[config.mk]
export PLATFORM = asap7
export DESIGN_NAME = channel_triangle_voice_flat
export DESIGN_NICKNAME = d
export VERILOG_FILES = /design/src/rtl/channel_triangle_voice_pkg.sv /design/src/rtl/channel_triangle_voice_if.sv /design/src/rtl/channel_triangle_voice_wave_shaper.sv /design/src/rtl/channel_triangle_voice.sv /design/src/flat_wrapper.sv
export SDC_FILE = /design/constraint.sdc
export NUM_CORES = 1
export LEC_CHECK = 0
export ABC_AREA = 0
export BUFFER_PORTS_ARGS = -buffer_cell BUFx2_ASAP7_75t_R
export CAP_MARGIN = 25
export CELL_PAD_IN_SITES_DETAIL_PLACEMENT = 1
export CELL_PAD_IN_SITES_GLOBAL_PLACEMENT = 2
export CORE_ASPECT_RATIO = 0.6
export CORE_MARGIN = 1
export CORE_UTILIZATION = 28
export CORNER = BC
export CTS_CLUSTER_DIAMETER = 5
export DETAILED_ROUTE_END_ITERATION = 10
export GPL_TIMING_DRIVEN = 0
export HOLD_SLACK_MARGIN = 5.0
export PLACE_DENSITY_LB_ADDON = 0.1
export SLEW_MARGIN = 5
export SYNTH_ARGS = -nofsm -noshare
export SYNTH_HDL_FRONTEND = slang
export SYNTH_SLANG_ARGS = --single-unit
[constraint.sdc]
# times in ps, capacitances in fF
create_clock -name i_clk -period 240 [get_ports i_clk]
set_input_delay 60 -clock i_clk [delete_from_list [all_inputs] [get_ports i_clk]]
set_output_delay 60 -clock i_clk [all_outputs]
set_load 2 [all_outputs]
[src/rtl/channel_triangle_voice_pkg.sv]
// channel_voice_pkg: waveform and FSM encodings plus default widths shared by the voice channels.
package channel_voice_pkg;
    localparam logic [1:0] MODE_TRIANGLE = 2'd0;
    localparam logic [1:0] MODE_SAW      = 2'd1;
    localparam logic [1:0] MODE_SQUARE   = 2'd2;
    typedef enum logic {ST_IDLE = 1'b0, ST_PLAY = 1'b1} state_t;
    localparam int DEF_PHASE_WIDTH = 32;
    localparam int DEF_AMP_BITS    = 4;
    localparam int DEF_OUT_WIDTH   = 9;
    localparam int DEF_LEN_WIDTH   = 8;
endpackage

[src/rtl/channel_triangle_voice_if.sv]
// channel_triangle_voice_if: sequencer-facing note controls and PWM-facing sample outputs of one voice.
interface channel_triangle_voice_if
    import channel_voice_pkg::*;
#(
    parameter int PHASE_WIDTH = DEF_PHASE_WIDTH,
    parameter int OUT_WIDTH   = DEF_OUT_WIDTH,
    parameter int LEN_WIDTH   = DEF_LEN_WIDTH
);
    logic                   i_note_on;
    logic                   i_note_off;
    logic [1:0]             i_mode;
    logic [LEN_WIDTH-1:0]   i_length;
    logic [PHASE_WIDTH-1:0] i_phase_delta;
    logic                   i_phase_delta_valid;
    logic                   i_tick;
    logic [OUT_WIDTH-1:0]   o_output;
    logic                   o_frame_pulse;
    logic                   o_active;
    modport master (
        output i_note_on, i_note_off, i_mode, i_length, i_phase_delta, i_phase_delta_valid, i_tick,
        input  o_output, o_frame_pulse, o_active
    );
    modport slave (
        input  i_note_on, i_note_off, i_mode, i_length, i_phase_delta, i_phase_delta_valid, i_tick,
        output o_output, o_frame_pulse, o_active
    );
endinterface

[src/rtl/channel_triangle_voice_wave_shaper.sv]
// wave_shaper: combinational phase-to-amplitude mapping (triangle, sawtooth, square) for any channel.
module wave_shaper
    import channel_voice_pkg::*;
#(
    parameter int PHASE_WIDTH = DEF_PHASE_WIDTH,
    parameter int AMP_BITS    = DEF_AMP_BITS
)(
    input  logic [PHASE_WIDTH-1:0] i_phase,
    input  logic [1:0]             i_mode,
    output logic [AMP_BITS-1:0]    o_sample
);
    logic                            w_msb;
    logic [AMP_BITS-1:0]             w_tri;
    logic [AMP_BITS-1:0]             w_saw;
    logic [AMP_BITS-1:0]             w_sqr;
    logic [PHASE_WIDTH-AMP_BITS-2:0] w_unused;
    assign w_msb    = i_phase[PHASE_WIDTH-1];
    assign w_tri    = w_msb ? ~i_phase[PHASE_WIDTH-2 -: AMP_BITS] : i_phase[PHASE_WIDTH-2 -: AMP_BITS];
    assign w_saw    = i_phase[PHASE_WIDTH-1 -: AMP_BITS];
    assign w_sqr    = {AMP_BITS{~w_msb}};
    assign w_unused = i_phase[PHASE_WIDTH-AMP_BITS-2:0];
    // Mode 3 is unassigned and falls back to triangle.
    assign o_sample = (i_mode == MODE_SAW) ? w_saw : (i_mode == MODE_SQUARE) ? w_sqr : w_tri;
endmodule

[src/rtl/channel_triangle_voice.sv]
// channel_triangle_voice: note FSM, length counter, clearable phase accumulator and shaped PWM sample.
// Define TRIANGLE_ULTRASONIC_MUTE_EN to freeze the voice while the phase delta is at or above ULTRA_DELTA.
module channel_triangle_voice
    import channel_voice_pkg::*;
#(
    parameter int                     PHASE_WIDTH = DEF_PHASE_WIDTH,
    parameter int                     AMP_BITS    = DEF_AMP_BITS,
    parameter int                     OUT_WIDTH   = DEF_OUT_WIDTH,
    parameter int                     LEN_WIDTH   = DEF_LEN_WIDTH,
    parameter logic [PHASE_WIDTH-1:0] ULTRA_DELTA = PHASE_WIDTH'(32'h4000_0000)
)(
    input logic                     i_clk,
    input logic                     i_reset,
    channel_triangle_voice_if.slave voice
);
    state_t                 r_state;
    state_t                 w_next;
    logic [PHASE_WIDTH-1:0] r_phase;
    logic [PHASE_WIDTH-1:0] r_delta;
    logic [PHASE_WIDTH-1:0] w_sum;
    logic                   w_carry;
    logic                   w_mute;
    logic                   w_run;
    logic                   w_expire;
    logic [LEN_WIDTH-1:0]   r_len;
    logic                   r_sustain;
    logic [1:0]             r_mode;
    logic                   r_frame;
    logic [AMP_BITS-1:0]    w_wave;
    logic [OUT_WIDTH-1:0]   r_output;

`ifdef TRIANGLE_ULTRASONIC_MUTE_EN
    assign w_mute = r_delta >= ULTRA_DELTA;
`else
    logic [PHASE_WIDTH-1:0] w_unused_ultra;
    assign w_unused_ultra = ULTRA_DELTA;
    assign w_mute         = 1'b0;
`endif

    assign {w_carry, w_sum} = {1'b0, r_phase} + {1'b0, r_delta};
    assign w_run            = (r_state == ST_PLAY) && !w_mute;
    assign w_expire         = voice.i_tick && !r_sustain && (r_len == LEN_WIDTH'(1));

    wave_shaper #(.PHASE_WIDTH(PHASE_WIDTH), .AMP_BITS(AMP_BITS)) u_shaper (
        .i_phase  (r_phase),
        .i_mode   (r_mode),
        .o_sample (w_wave)
    );

    always_ff @(posedge i_clk or posedge i_reset) begin
        if (i_reset) r_state <= ST_IDLE;
        else         r_state <= w_next;
    end

    always_comb begin
        w_next = r_state;
        if (voice.i_note_on) w_next = ST_PLAY;
        else if (r_state == ST_PLAY && (voice.i_note_off || w_expire)) w_next = ST_IDLE;
    end

    // Output only refreshes while running so a stopped or muted voice holds its level without a click.
    always_ff @(posedge i_clk or posedge i_reset) begin
        if (i_reset) begin
            r_phase   <= '0;
            r_delta   <= '0;
            r_len     <= '0;
            r_sustain <= 1'b0;
            r_mode    <= MODE_TRIANGLE;
            r_frame   <= 1'b0;
            r_output  <= '0;
        end else begin
            if (voice.i_phase_delta_valid) r_delta <= voice.i_phase_delta;
            r_frame <= w_run && !voice.i_note_on && w_carry;
            if (w_run) r_output <= OUT_WIDTH'(w_wave);
            if (voice.i_note_on) begin
                r_phase   <= '0;
                r_mode    <= voice.i_mode;
                r_len     <= voice.i_length;
                r_sustain <= (voice.i_length == '0);
            end else if (r_state == ST_PLAY) begin
                if (!w_mute) r_phase <= w_sum;
                if (voice.i_tick && !r_sustain && r_len != '0) r_len <= r_len - LEN_WIDTH'(1);
            end
        end
    end

    assign voice.o_output      = r_output;
    assign voice.o_frame_pulse = r_frame;
    assign voice.o_active      = (r_state == ST_PLAY);
endmodule

[src/flat_wrapper.sv]
// flat-port wrapper written by rule: the top's interface ports become plain ports
module channel_triangle_voice_flat import channel_voice_pkg::*;
#(
    parameter int                     PHASE_WIDTH = DEF_PHASE_WIDTH,
    parameter int                     AMP_BITS    = DEF_AMP_BITS,
    parameter int                     OUT_WIDTH   = DEF_OUT_WIDTH,
    parameter int                     LEN_WIDTH   = DEF_LEN_WIDTH,
    parameter logic [PHASE_WIDTH-1:0] ULTRA_DELTA = PHASE_WIDTH'(32'h4000_0000)
)
  (i_clk, i_reset, voice_i_note_on, voice_i_note_off, voice_i_mode, voice_i_length, voice_i_phase_delta, voice_i_phase_delta_valid, voice_i_tick, voice_o_output, voice_o_frame_pulse, voice_o_active);
  channel_triangle_voice_if #(.PHASE_WIDTH(PHASE_WIDTH), .OUT_WIDTH(OUT_WIDTH), .LEN_WIDTH(LEN_WIDTH)) voice_i ();
  input logic i_clk;
  input logic i_reset;
  input wire logic [$bits(voice_i.i_note_on)-1:0] voice_i_note_on;
  input wire logic [$bits(voice_i.i_note_off)-1:0] voice_i_note_off;
  input wire logic [$bits(voice_i.i_mode)-1:0] voice_i_mode;
  input wire logic [$bits(voice_i.i_length)-1:0] voice_i_length;
  input wire logic [$bits(voice_i.i_phase_delta)-1:0] voice_i_phase_delta;
  input wire logic [$bits(voice_i.i_phase_delta_valid)-1:0] voice_i_phase_delta_valid;
  input wire logic [$bits(voice_i.i_tick)-1:0] voice_i_tick;
  output wire logic [$bits(voice_i.o_output)-1:0] voice_o_output;
  output wire logic [$bits(voice_i.o_frame_pulse)-1:0] voice_o_frame_pulse;
  output wire logic [$bits(voice_i.o_active)-1:0] voice_o_active;
  assign voice_i.i_note_on = voice_i_note_on;
  assign voice_i.i_note_off = voice_i_note_off;
  assign voice_i.i_mode = voice_i_mode;
  assign voice_i.i_length = voice_i_length;
  assign voice_i.i_phase_delta = voice_i_phase_delta;
  assign voice_i.i_phase_delta_valid = voice_i_phase_delta_valid;
  assign voice_i.i_tick = voice_i_tick;
  assign voice_o_output = voice_i.o_output;
  assign voice_o_frame_pulse = voice_i.o_frame_pulse;
  assign voice_o_active = voice_i.o_active;
  channel_triangle_voice #(.PHASE_WIDTH(PHASE_WIDTH), .AMP_BITS(AMP_BITS), .OUT_WIDTH(OUT_WIDTH), .LEN_WIDTH(LEN_WIDTH), .ULTRA_DELTA(ULTRA_DELTA)) u_core (.i_clk(i_clk), .i_reset(i_reset), .voice(voice_i));
endmodule
**Word level (Yosys, flattened, before mapping)**

Index checks and enable logic that the tools add are counted.

- Reduce and logical (&&, ||, !) cells: 15
- Bitwise logic cells: 2
- Muxes and demuxes: 10
- $add $sub $neg: 2
- Equal/unequal tests: 3

Operator list:

| cell | count |
|---|---|
| 32-bit 2-to-1 mux | 2 |
| 32-bit by 32-bit adder with 33-bit output | 1 |
| 8-bit 2-to-1 mux | 3 |
| 4-bit 2-to-1 mux | 3 |
| 8-bit by 1-bit equality test with 1-bit output, second input constant | 1 |
| 8-bit logical NOT | 1 |
| 8-bit nonzero test | 1 |
| 8-bit by 1-bit subtractor with 8-bit output, second input constant | 1 |
| 1-bit logical AND | 6 |
| 2-bit nonzero test | 3 |
| 4-bit inverter | 1 |
| 2-bit by 1-bit equality test with 1-bit output, second input constant | 1 |
| 2-bit equality test, second input constant | 1 |
| 1-bit logical NOT | 2 |
| 1-bit 2-to-1 mux | 2 |
| 2-bit AND reduction | 1 |
| 1-bit logical OR | 1 |
| 1-bit inverter | 1 |

- Word-level logic and storage cells: 40
- Input bits: 48
- Output and inout port bits: 11
- Flip-flop bits (word level): 81

**Depth between registers and ports, before layout**

Gate-level depths: netlist of run 1.

- Word-level depth: 7
- Depth in mapped cells: 10
- Gate-level depth less buffers: 10

**Modules after synthesis**

A second synthesis of run 1 with hierarchy kept.

- Cell total of the unflattened synthesis: 696
- Area total of the unflattened synthesis: 91.869 sq um

Modules (own cells, without submodules):

| module | cells an instance | instances | sequential area each (sq um) | area each (sq um) |
|---|---|---|---|---|
| channel_triangle_voice | 675 | 1 | 30.705 | 89.886 |
| wave_shaper | 21 | 1 | 0.000 | 1.983 |

**Worst setup path after synthesis of run 1**

No wires, ideal clock.

- Path kind: register to register
- Start point: register u_core.r_delta[0]
- End point: register u_core.r_phase[18]
- Arrival time: 250.6 ps
- Buffers on the path: 0
- Data required time: 225.3 ps
- Setup time: 14.7 ps
- Clock period less this slack: 265.4 ps
- Stages on the path, launching flop included: 11
- Setup slack: -25.4 ps
- Cell sequence: DFFASRHQNx1 OR2x2 FAx1 INVx1 MAJx2 OA211x2 AOI211x1 OR3x1 AO21x1 XOR2x2 AO211x2

- Longest elaborated chain between the ends: 3

Ends and longest elaborated chain:

| element | RTL line | RTL |
|---|---|---|
| from (decl) | channel_triangle_voice.sv:19 | `logic [PHASE_WIDTH-1:0] r_delta;` |
| from (signal assigned) | channel_triangle_voice.sv:72 | `if (voice.i_phase_delta_valid) r_delta <= voice.i_phase_delta;` |
| 32-bit by 32-bit adder with 33-bit output | channel_triangle_voice.sv:40 | `assign {w_carry, w_sum} = {1'b0, r_phase} + {1'b0, r_delta};` |
| 32-bit 2-to-1 mux | channel_triangle_voice.sv:80 | `end else if (r_state == ST_PLAY) begin` |
| 32-bit 2-to-1 mux | channel_triangle_voice.sv:75 | `if (voice.i_note_on) begin` |
| to (signal assigned) | channel_triangle_voice.sv:81 | `if (!w_mute) r_phase <= w_sum;` |
| to (decl) | channel_triangle_voice.sv:18 | `logic [PHASE_WIDTH-1:0] r_phase;` |

No other way between the ends. The select of a mux whose other input is x is not followed.
A chain may end at the register's enable or synchronous reset.

**Worst setup path after layout of run 1**

- Start point: register u_core.r_phase[0]
- End point: register u_core.r_phase[12]

- Longest elaborated chain between the ends: 3

Ends and longest elaborated chain:

| element | RTL line |
|---|---|
| 32-bit by 32-bit adder with 33-bit output | channel_triangle_voice.sv:40 |
| 32-bit 2-to-1 mux | channel_triangle_voice.sv:80 |
| 32-bit 2-to-1 mux | channel_triangle_voice.sv:75 |

No other way between the ends. The select of a mux whose other input is x is not followed.

==> results.cfg, run 1 <==
[sta]
slew_viol_final = 0
slew_headroom_pct = 70.23
fin_crit_ps = 262.4
hold_viol_final = 0
fmax_mhz = 3811
worst_slack_ps = -22.39
timing.final.crit_share_pct = 109.3
fin_skew_ps = 3.030
worst_pin_slew_ps = 95.25
setup_viol = 24
rsz0062_at_grt = yes

[synth]
syn-cell-area_um2 = 97.16
synth-main-ff-cell = DFFASRHQNx1
synthCells = 731
synth.top_cell.area_share_pct = 31.60
synth_area_per_cell_um2 = 0.1329
synth_top_cell_by_area = DFFASRHQNx1
synth_area_leaders = DFFASRHQNx1 32%, NAND2x1 6.7%, OA21x2 6.1%
synth_warnings = 1
synth_seq_cells = 81
async_flop_share_pct = 100.0
yosysSeqAreaShare_pct = 31.60
synthDistinctLibCells = 46

[detailed_routing]
wire_per_inst_um = 2.665
routed_wl_um = 2796
vias = 7710
drc = 0
drtIter0Drc = 203
vias_per_cell = 7.350
ant_nets = 0
dr.pass1.iters = 4

[placement]
port_buffers = 53
placed_cell_area_um2 = 108.5
dp_cells = 976
gp_congestion = 0.5596
hpwl_um = 2114

[final_layout]
ff_latch_area_um2 = 30.71
final_cell_mix = 91 x BUFx2, 81 x DFFASRHQNx1, 81 x TIEHIx1
final_common_cell = BUFx2
final_area_um2 = 117.2
fill_cells = 2012
area_delta_synth_final_pct = 20.59
nets = 987
multi_input_area_um2 = 60.46
drive_gt1_share_pct = 45.17
antenna_cells = 0
instances_no_fill = 1049

[flow_run]
cap_violations = 0

[global_routing]
grtUsageTotal_pct = 8.006
grt_pass1_wl_um = 4145
first_global_vias = 7230
grt_overflow_total = 0
grt_max_degree = 33

[floorplan]
fp-row-count = 53
die_area_um2 = 427.9
design.core.area_um2 = 343.1
die-height_um = 16.43
chipWidth_um = 26.05
initial_core_util_pct = 28.32
ios = 59

[clocking]
htree_levels = 3
numCtsBuffers = 9
clkTransAtPathRegs_ps = 14
cts_max_path_buffers = 2
cts_hold_buf = 0
clk_latency_ps = 44
root_buffer = BUFx8
clock-sinks = 81
cts_tree = done

[pwr]
leakage_nw = 70.26
p_per_area_mw_per_mm2 = 28590
ir_drop_uv = 5740

[worst_setup_path]
path_max_fanout = 4
rr_endpoint = u_core.r_phase[12]
end_kind = flop
ff2ff_path_depth = 11
reg2reg_from = u_core.r_phase[0]
path_cells = OR2x2 > FAx1 > INVx1 > MAJx2 > OA21x2 > OA21x2 > BUFx3 > OA31x2 > XOR2x2 > AND3x1 > OA21x2
cp_slowest_cell = DFFASRHQNx1
cp.required_ps = 272
startpoint_type = flop
critical_path_class = flop to flop
crit_top_cell = OA21x2
r2r_slack_ps = -22
cp.arrival_ps = 294
max_stage_delay_ps = 43

[run_status]
status = finished, violations left
violations = negative setup slack

[worst_hold_path]
min_path_type = primary input to async pin
==> worst max-delay path by stage <==
stage / slack [ps] / startpoint / endpoint
finish: -22 / u_core.r_phase[0] / u_core.r_phase[12]
CTS: -24 / u_core.r_phase[0] / u_core.voice.o_frame_pulse
global placement: -48 / i_reset / u_core.r_delta[27]
global route: -32 / u_core.r_delta[0] / u_core.voice.o_frame_pulse
detailed placement: -45 / u_core.r_delta[0] / u_core.voice.o_frame_pulse
floorplan: -22 / u_core.r_delta[0] / u_core.r_phase[22]
==> routing by layer <==
layer / vias to the layer above / wire length, um / GRT usage (%)
M7: - / 0 / 0
M6: 0 / 0 / 0
M5: 0 / 51 / 1.353
M4: 49 / 157 / 2.278
M3: 292 / 1185 / 13.86
M2: 4516 / 1402 / 21.76
M1: 2853 / - / -
==> worst max-delay path, delay by kind of cell, from the launching register on <==
family                   cells  cell delay (ps)
adder cells (fa/ha/maj)      2               42
flip-flops                   1               43
buffers and inverters        2               26
AO/OA/AOI/OAI                4               71
AND/OR/NAND/NOR              2               40
XOR/XNOR                     1               26
==> report_power, final <==
group          leakage (nW)  internal (mW)  switching [mW]  total (mW)
registers              9.36          0.592           0.106       0.698
clock network          1.97          0.207           0.226       0.433
logic                  58.9           1.13            1.09        2.22
total                  70.3           1.93            1.42        3.35
==> final cells by class <==
| cell class | instances | share of cell area (%) |
|---|---|---|
| clock inverters | 6 | 0.8462 |
| tie cells | 86 | 3.211 |
| inverters | 47 | 1.792 |
| clock buffers | 10 | 1.493 |
| repair buffers | 112 | 8.201 |
| multi-input cells | 547 | 51.61 |
| plain buffers | 54 | 4.007 |
| flip-flops and latches | 81 | 26.21 |
| well taps | 106 | 2.638 |
==> timing repair <==
| item | in CTS | in global routing |
|---|---|---|
| cloned | 0 | 0 |
| setup buffers | 46 | 11 |
| pin swaps | 49 | 17 |
| gates resized for setup | 28 | 2 |
| endpoints found under the setup margin | 26 | 27 |
==> cells by family (layout without fill, tap and decap cells) <==
family          Yosys count  in the layout  share of synthesized area [%]
xor+xnor                 61             61                          10.11
flops                    81             81                          31.60
other cells               2             86                        0.09004
compound gates          176            176                          21.25
simple gates            281            281                          26.49
buf+inv                 101            229                          6.468
fa+ha+maj                29             29                          3.992
==> registers in the layout, indices dropped and copies added, names as in the netlist <==
register and flops:
u_core.r_sustain 1, u_core.voice.o_output 4, u_core.r_len 8, u_core.r_mode 2, u_core.voice.o_active 1, u_core.r_phase 32
u_core.r_delta 32, u_core.voice.o_frame_pulse 1
==> through the flow <==
| step | setup WS, ps | power, mW | hold WS, ps | setup TNS [ps] | utilization [%] |
|---|---|---|---|---|---|
| 2_1_floorplan | -21.89 | 2.479 | 38.79 | -187.4 | - |
| 3_3_place_gp | -48.48 | 2.722 | 39.78 | -3673 | 31.43 |
| 3_5_place_dp | -44.55 | 2.739 | 40.08 | -619.2 | 31.62 |
| 4_1_cts | -23.59 | 3.327 | 24.82 | -297.7 | 33.84 |
| 5_1_grt | -31.54 | 3.479 | 25.23 | -495.4 | 34.15 |
| 6_report | -22.39 | 3.350 | 28.29 | -310.7 | 34.15 |
==> synth_stat cells (2+ instances only) <==
| cell | count |
|---|---|
| AND3x1 | 36 |
| OR2x2 | 28 |
| BUFx2 | 48 |
| INVx1 | 47 |
| AND4x1 | 16 |
| NOR3x1 | 3 |
| AOI211x1 | 4 |
| OA21x2 | 58 |
| OR4x1 | 15 |
| XOR2x2 | 35 |
| AND2x2 | 32 |
| OA31x2 | 3 |
| AO21x1 | 31 |
| OR3x1 | 32 |
| AO32x1 | 3 |
| OAI21x1 | 29 |
| AO211x2 | 2 |
| AOI22x1 | 4 |
| XOR2x1 | 3 |
| AOI21x1 | 6 |
| OA211x2 | 12 |
| OA222x2 | 2 |
| NAND2x1 | 74 |
| NOR2x1 | 32 |
| OAI22x1 | 6 |
| MAJx2 | 28 |
| OR5x1 | 2 |
| AND5x1 | 8 |
| OA22x2 | 3 |
| XNOR2x2 | 23 |
| BUFx6f | 2 |
| BUFx4f | 3 |
| DFFASRHQNx1 | 81 |
| AO221x1 | 8 |
Note: power is estimated with default switching activity, not from simulation.
==> run 2: changes to the inputs <==
--- a/config.mk
+++ b/config.mk
@@ -5,7 +5,7 @@
 export SDC_FILE = /design/constraint.sdc
 export NUM_CORES = 1
 export LEC_CHECK = 0
-export ABC_AREA = 0
+export ABC_AREA = 1
 export BUFFER_PORTS_ARGS = -buffer_cell BUFx2_ASAP7_75t_R
 export CAP_MARGIN = 25
 export CELL_PAD_IN_SITES_DETAIL_PLACEMENT = 1
==> run 2 against run 1 <==
Net effect: the flow now finishes without violations; clock power increased by 3%; via count decreased by 9.4%; non-clock buffer count decreased by 60; largest cell class unchanged; worst hold slack got worse by 2.0 ps; sequential share of layout area increased by 0.51 points; utilization decreased by 1.0 points.
==> results.cfg, run 2 <==
[run_status]
status = finished clean

[worst_setup_path]
startpoint_type = flop
cp.buffers_inverters = 1
cp_slowest_cell = DFFASRHQNx1
path_max_fanout = 3
critical_path_class = flop to flop
path_cells = NOR2x1 > INVx1 > FAx1 > NAND2x1 > AOI21x1 > NAND2x2 > AOI21x1 > NAND2x1 > NAND2x1 > AND2x2 > OAI21x1
end_kind = flop
cp.required_ps = 270
cp.arrival_ps = 267
max_stage_delay_ps = 46
crit_top_cell = NAND2x1
crit_family = simple AND/OR/NAND/NOR gates

[floorplan]
ios = 59
die-height_um = 16.58
die_area_um2 = 435.8
fp-row-count = 53
design.core.area_um2 = 347.0
chipWidth_um = 26.29
initial_core_util_pct = 28.57

[placement]
gp_congestion = 0.5525
dp_cells = 1014
placed_cell_area_um2 = 110.3
port_buffers = 51
hpwl_um = 2015
place_ws_ps = -5.685

[final_layout]
final_area_um2 = 114.9
drive_gt1_share_pct = 28.98
antenna_cells = 0
instances_no_fill = 1055
final_common_cell = NOR2x1
nets = 993
area_delta_synth_final_pct = 15.96
final_cell_mix = 107 x NOR2x1, 93 x OAI21x1, 88 x INVx1
reg.largest.list = u_core.r_delta x32, u_core.r_phase x32, u_core.r_len x8

[synth]
async_flop_share_pct = 100.0
synth-main-ff-cell = DFFASRHQNx1
yosysSeqAreaShare_pct = 30.98
synthCells = 771
synthDistinctLibCells = 38
synthTopCellsByCount = 107 x NOR2x1, 93 x OAI21x1, 89 x INVx1, 81 x DFFASRHQNx1, 76 x NAND2x1
synth_area_per_cell_um2 = 0.1286
synth_top_cell_by_area = DFFASRHQNx1
synth_area_leaders = DFFASRHQNx1 31%, OAI21x1 11%, NOR2x1 9.4%
synth.top_cell.area_share_pct = 30.98
synth_warnings = 1
synth_seq_cells = 81
yosysMostFrequentCell = NOR2x1
syn-cell-area_um2 = 99.13

[global_routing]
grt_pass1_wl_um = 3690
first_global_vias = 6466
grtUsageTotal_pct = 6.915
grt_max_degree = 30
grt_overflow_total = 0

[sta]
fin_crit_ps = 237.5
timing.final.crit_share_pct = 98.94
worst_pin_slew_ps = 106.1
fin_skew_ps = 3.439
fmax_mhz = 4211
hold_ws_ps = 26.27
setup_viol = 0
slew_headroom_pct = 66.84
worst_slack_ps = 2.546
rsz0062_at_grt = yes
slew_viol_final = 0
hold_viol_final = 0

[clocking]
clkTransAtPathRegs_ps = 15
numCtsBuffers = 9
root_buffer = BUFx8
cts_tree = done
cts_hold_buf = 0
htree_levels = 3
cts_max_path_buffers = 2
clock-sinks = 81
clk_latency_ps = 45

[detailed_routing]
routed_wl_um = 2434
ant_nets = 0
drtIter0Drc = 89
vias_per_cell = 6.623
drc = 0
vias = 6987
wire_per_inst_um = 2.307
dr.pass1.iters = 3

[pwr]
ir_drop_uv = 4909
p_per_area_mw_per_mm2 = 18110
leakage_nw = 63.08

[flow_run]
cap_violations = 0

[worst_hold_path]
min_path_type = primary input to flop
[run 2: cell types whose count changed after synthesis, moves of 19 or more]
| cell | previous run | this run |
|---|---|---|
| INVx1 | 47 | 89 |
| NAND2x2 | 1 | 27 |
| OA21x2 | 58 | 13 |
| OAI21x1 | 29 | 93 |
| NOR2x1 | 32 | 107 |
| OR3x1 | 32 | 0 |
| MAJx2 | 28 | 9 |
| AOI21x1 | 6 | 51 |
| BUFx2 | 48 | 22 |
| AND3x1 | 36 | 4 |
| AO21x1 | 31 | 54 |
[run 2: per-layer routing]
layer  wire [um]  vias up  part of all wire (%)  track usage [%]
M7             0        -                     0                0
M5            51        0                   2.1            1.393
M2          1363     4017                    56            20.43
M1             -     2742                     -                -
M3           926      180                    38            10.48
M4            92       48                   3.8            1.973
M6             0        0                     0                0
[run 2: final cells by class]
| class | count | area [um2] |
|---|---|---|
| Clock buffer | 13 | 2.231 |
| Inverter | 95 | 4.272 |
| Fill cell | 2058 | 232.0 |
| Buffer | 28 | 2.420 |
| Multi-Input combinational cell | 565 | 61.66 |
| Tap cell | 106 | 3.091 |
| Sequential cell | 81 | 30.71 |
| Clock inverter | 3 | 0.2624 |
| Timing Repair Buffer | 78 | 6.546 |
| Tie cell | 86 | 3.762 |
[run 2: cell families after synthesis]
family / Yosys count / share of synthesized area (%)
AND/OR/NAND/NOR: 273 / 26.81
AO/OA/AOI/OAI: 236 / 26.53
buffers and inverters: 123 / 6.736
flip-flops: 81 / 30.98
XOR/XNOR: 46 / 7.457
adder cells (fa/ha/maj): 10 / 1.397
other: 2 / 0.08825
[run 2: final timing paths]
path,start,end,slack (ps),depth (start not counted)
hold reg to reg,u_core.r_len[6],u_core.r_len[6],40,1
hold / removal,voice_i_phase_delta[21],u_core.r_delta[21],26,2
setup reg to reg,u_core.r_delta[0],u_core.r_phase[20],3,11
setup / recovery,u_core.r_delta[0],u_core.r_phase[20],3,11
max in group asynchronous,i_reset,u_core.r_phase[13],129,3
min in group asynchronous,i_reset,u_core.r_len[3],32,2
[run 2: worst register-to-register path, stage by stage (launching register included)]
cell and delay [ps]:
DFFASRHQNx1 46, NOR2x1 16, INVx1 13, FAx1 23, NAND2x1 24, AOI21x1 15
NAND2x2 15, AOI21x1 20, NAND2x1 15, NAND2x1 10, AND2x2 17, OAI21x1 8
[run 2: power breakdown]
| part | total, mW | leakage, nW | switching, mW | internal, mW |
|---|---|---|---|---|
| Combinational | 1.05 | 51.8 | 0.614 | 0.432 |
| Sequential | 0.587 | 9.12 | 0.0961 | 0.491 |
| Clock | 0.447 | 2.14 | 0.199 | 0.248 |
| Total | 2.08 | 63.1 | 0.910 | 1.17 |
[run 2: per-stage QoR]
stage	utilization [%]	setup TNS (ps)	total power, mW
after floorplan	-	0	1.489
after global placement	31.59	-2958	1.626
after detailed placement	31.78	-12.03	1.627
after CTS	32.58	0	2.085
after global routing	33.13	-20.94	2.173
final	33.13	0	2.082
[run 2: repair_timing]
| item | 4_1_cts | 5_1_grt |
|---|---|---|
| resized for setup | 0 | 0 |
| setup buffers | 3 | 22 |
| pin swaps | 5 | 17 |
| endpoints found under the setup margin | 4 | 10 |
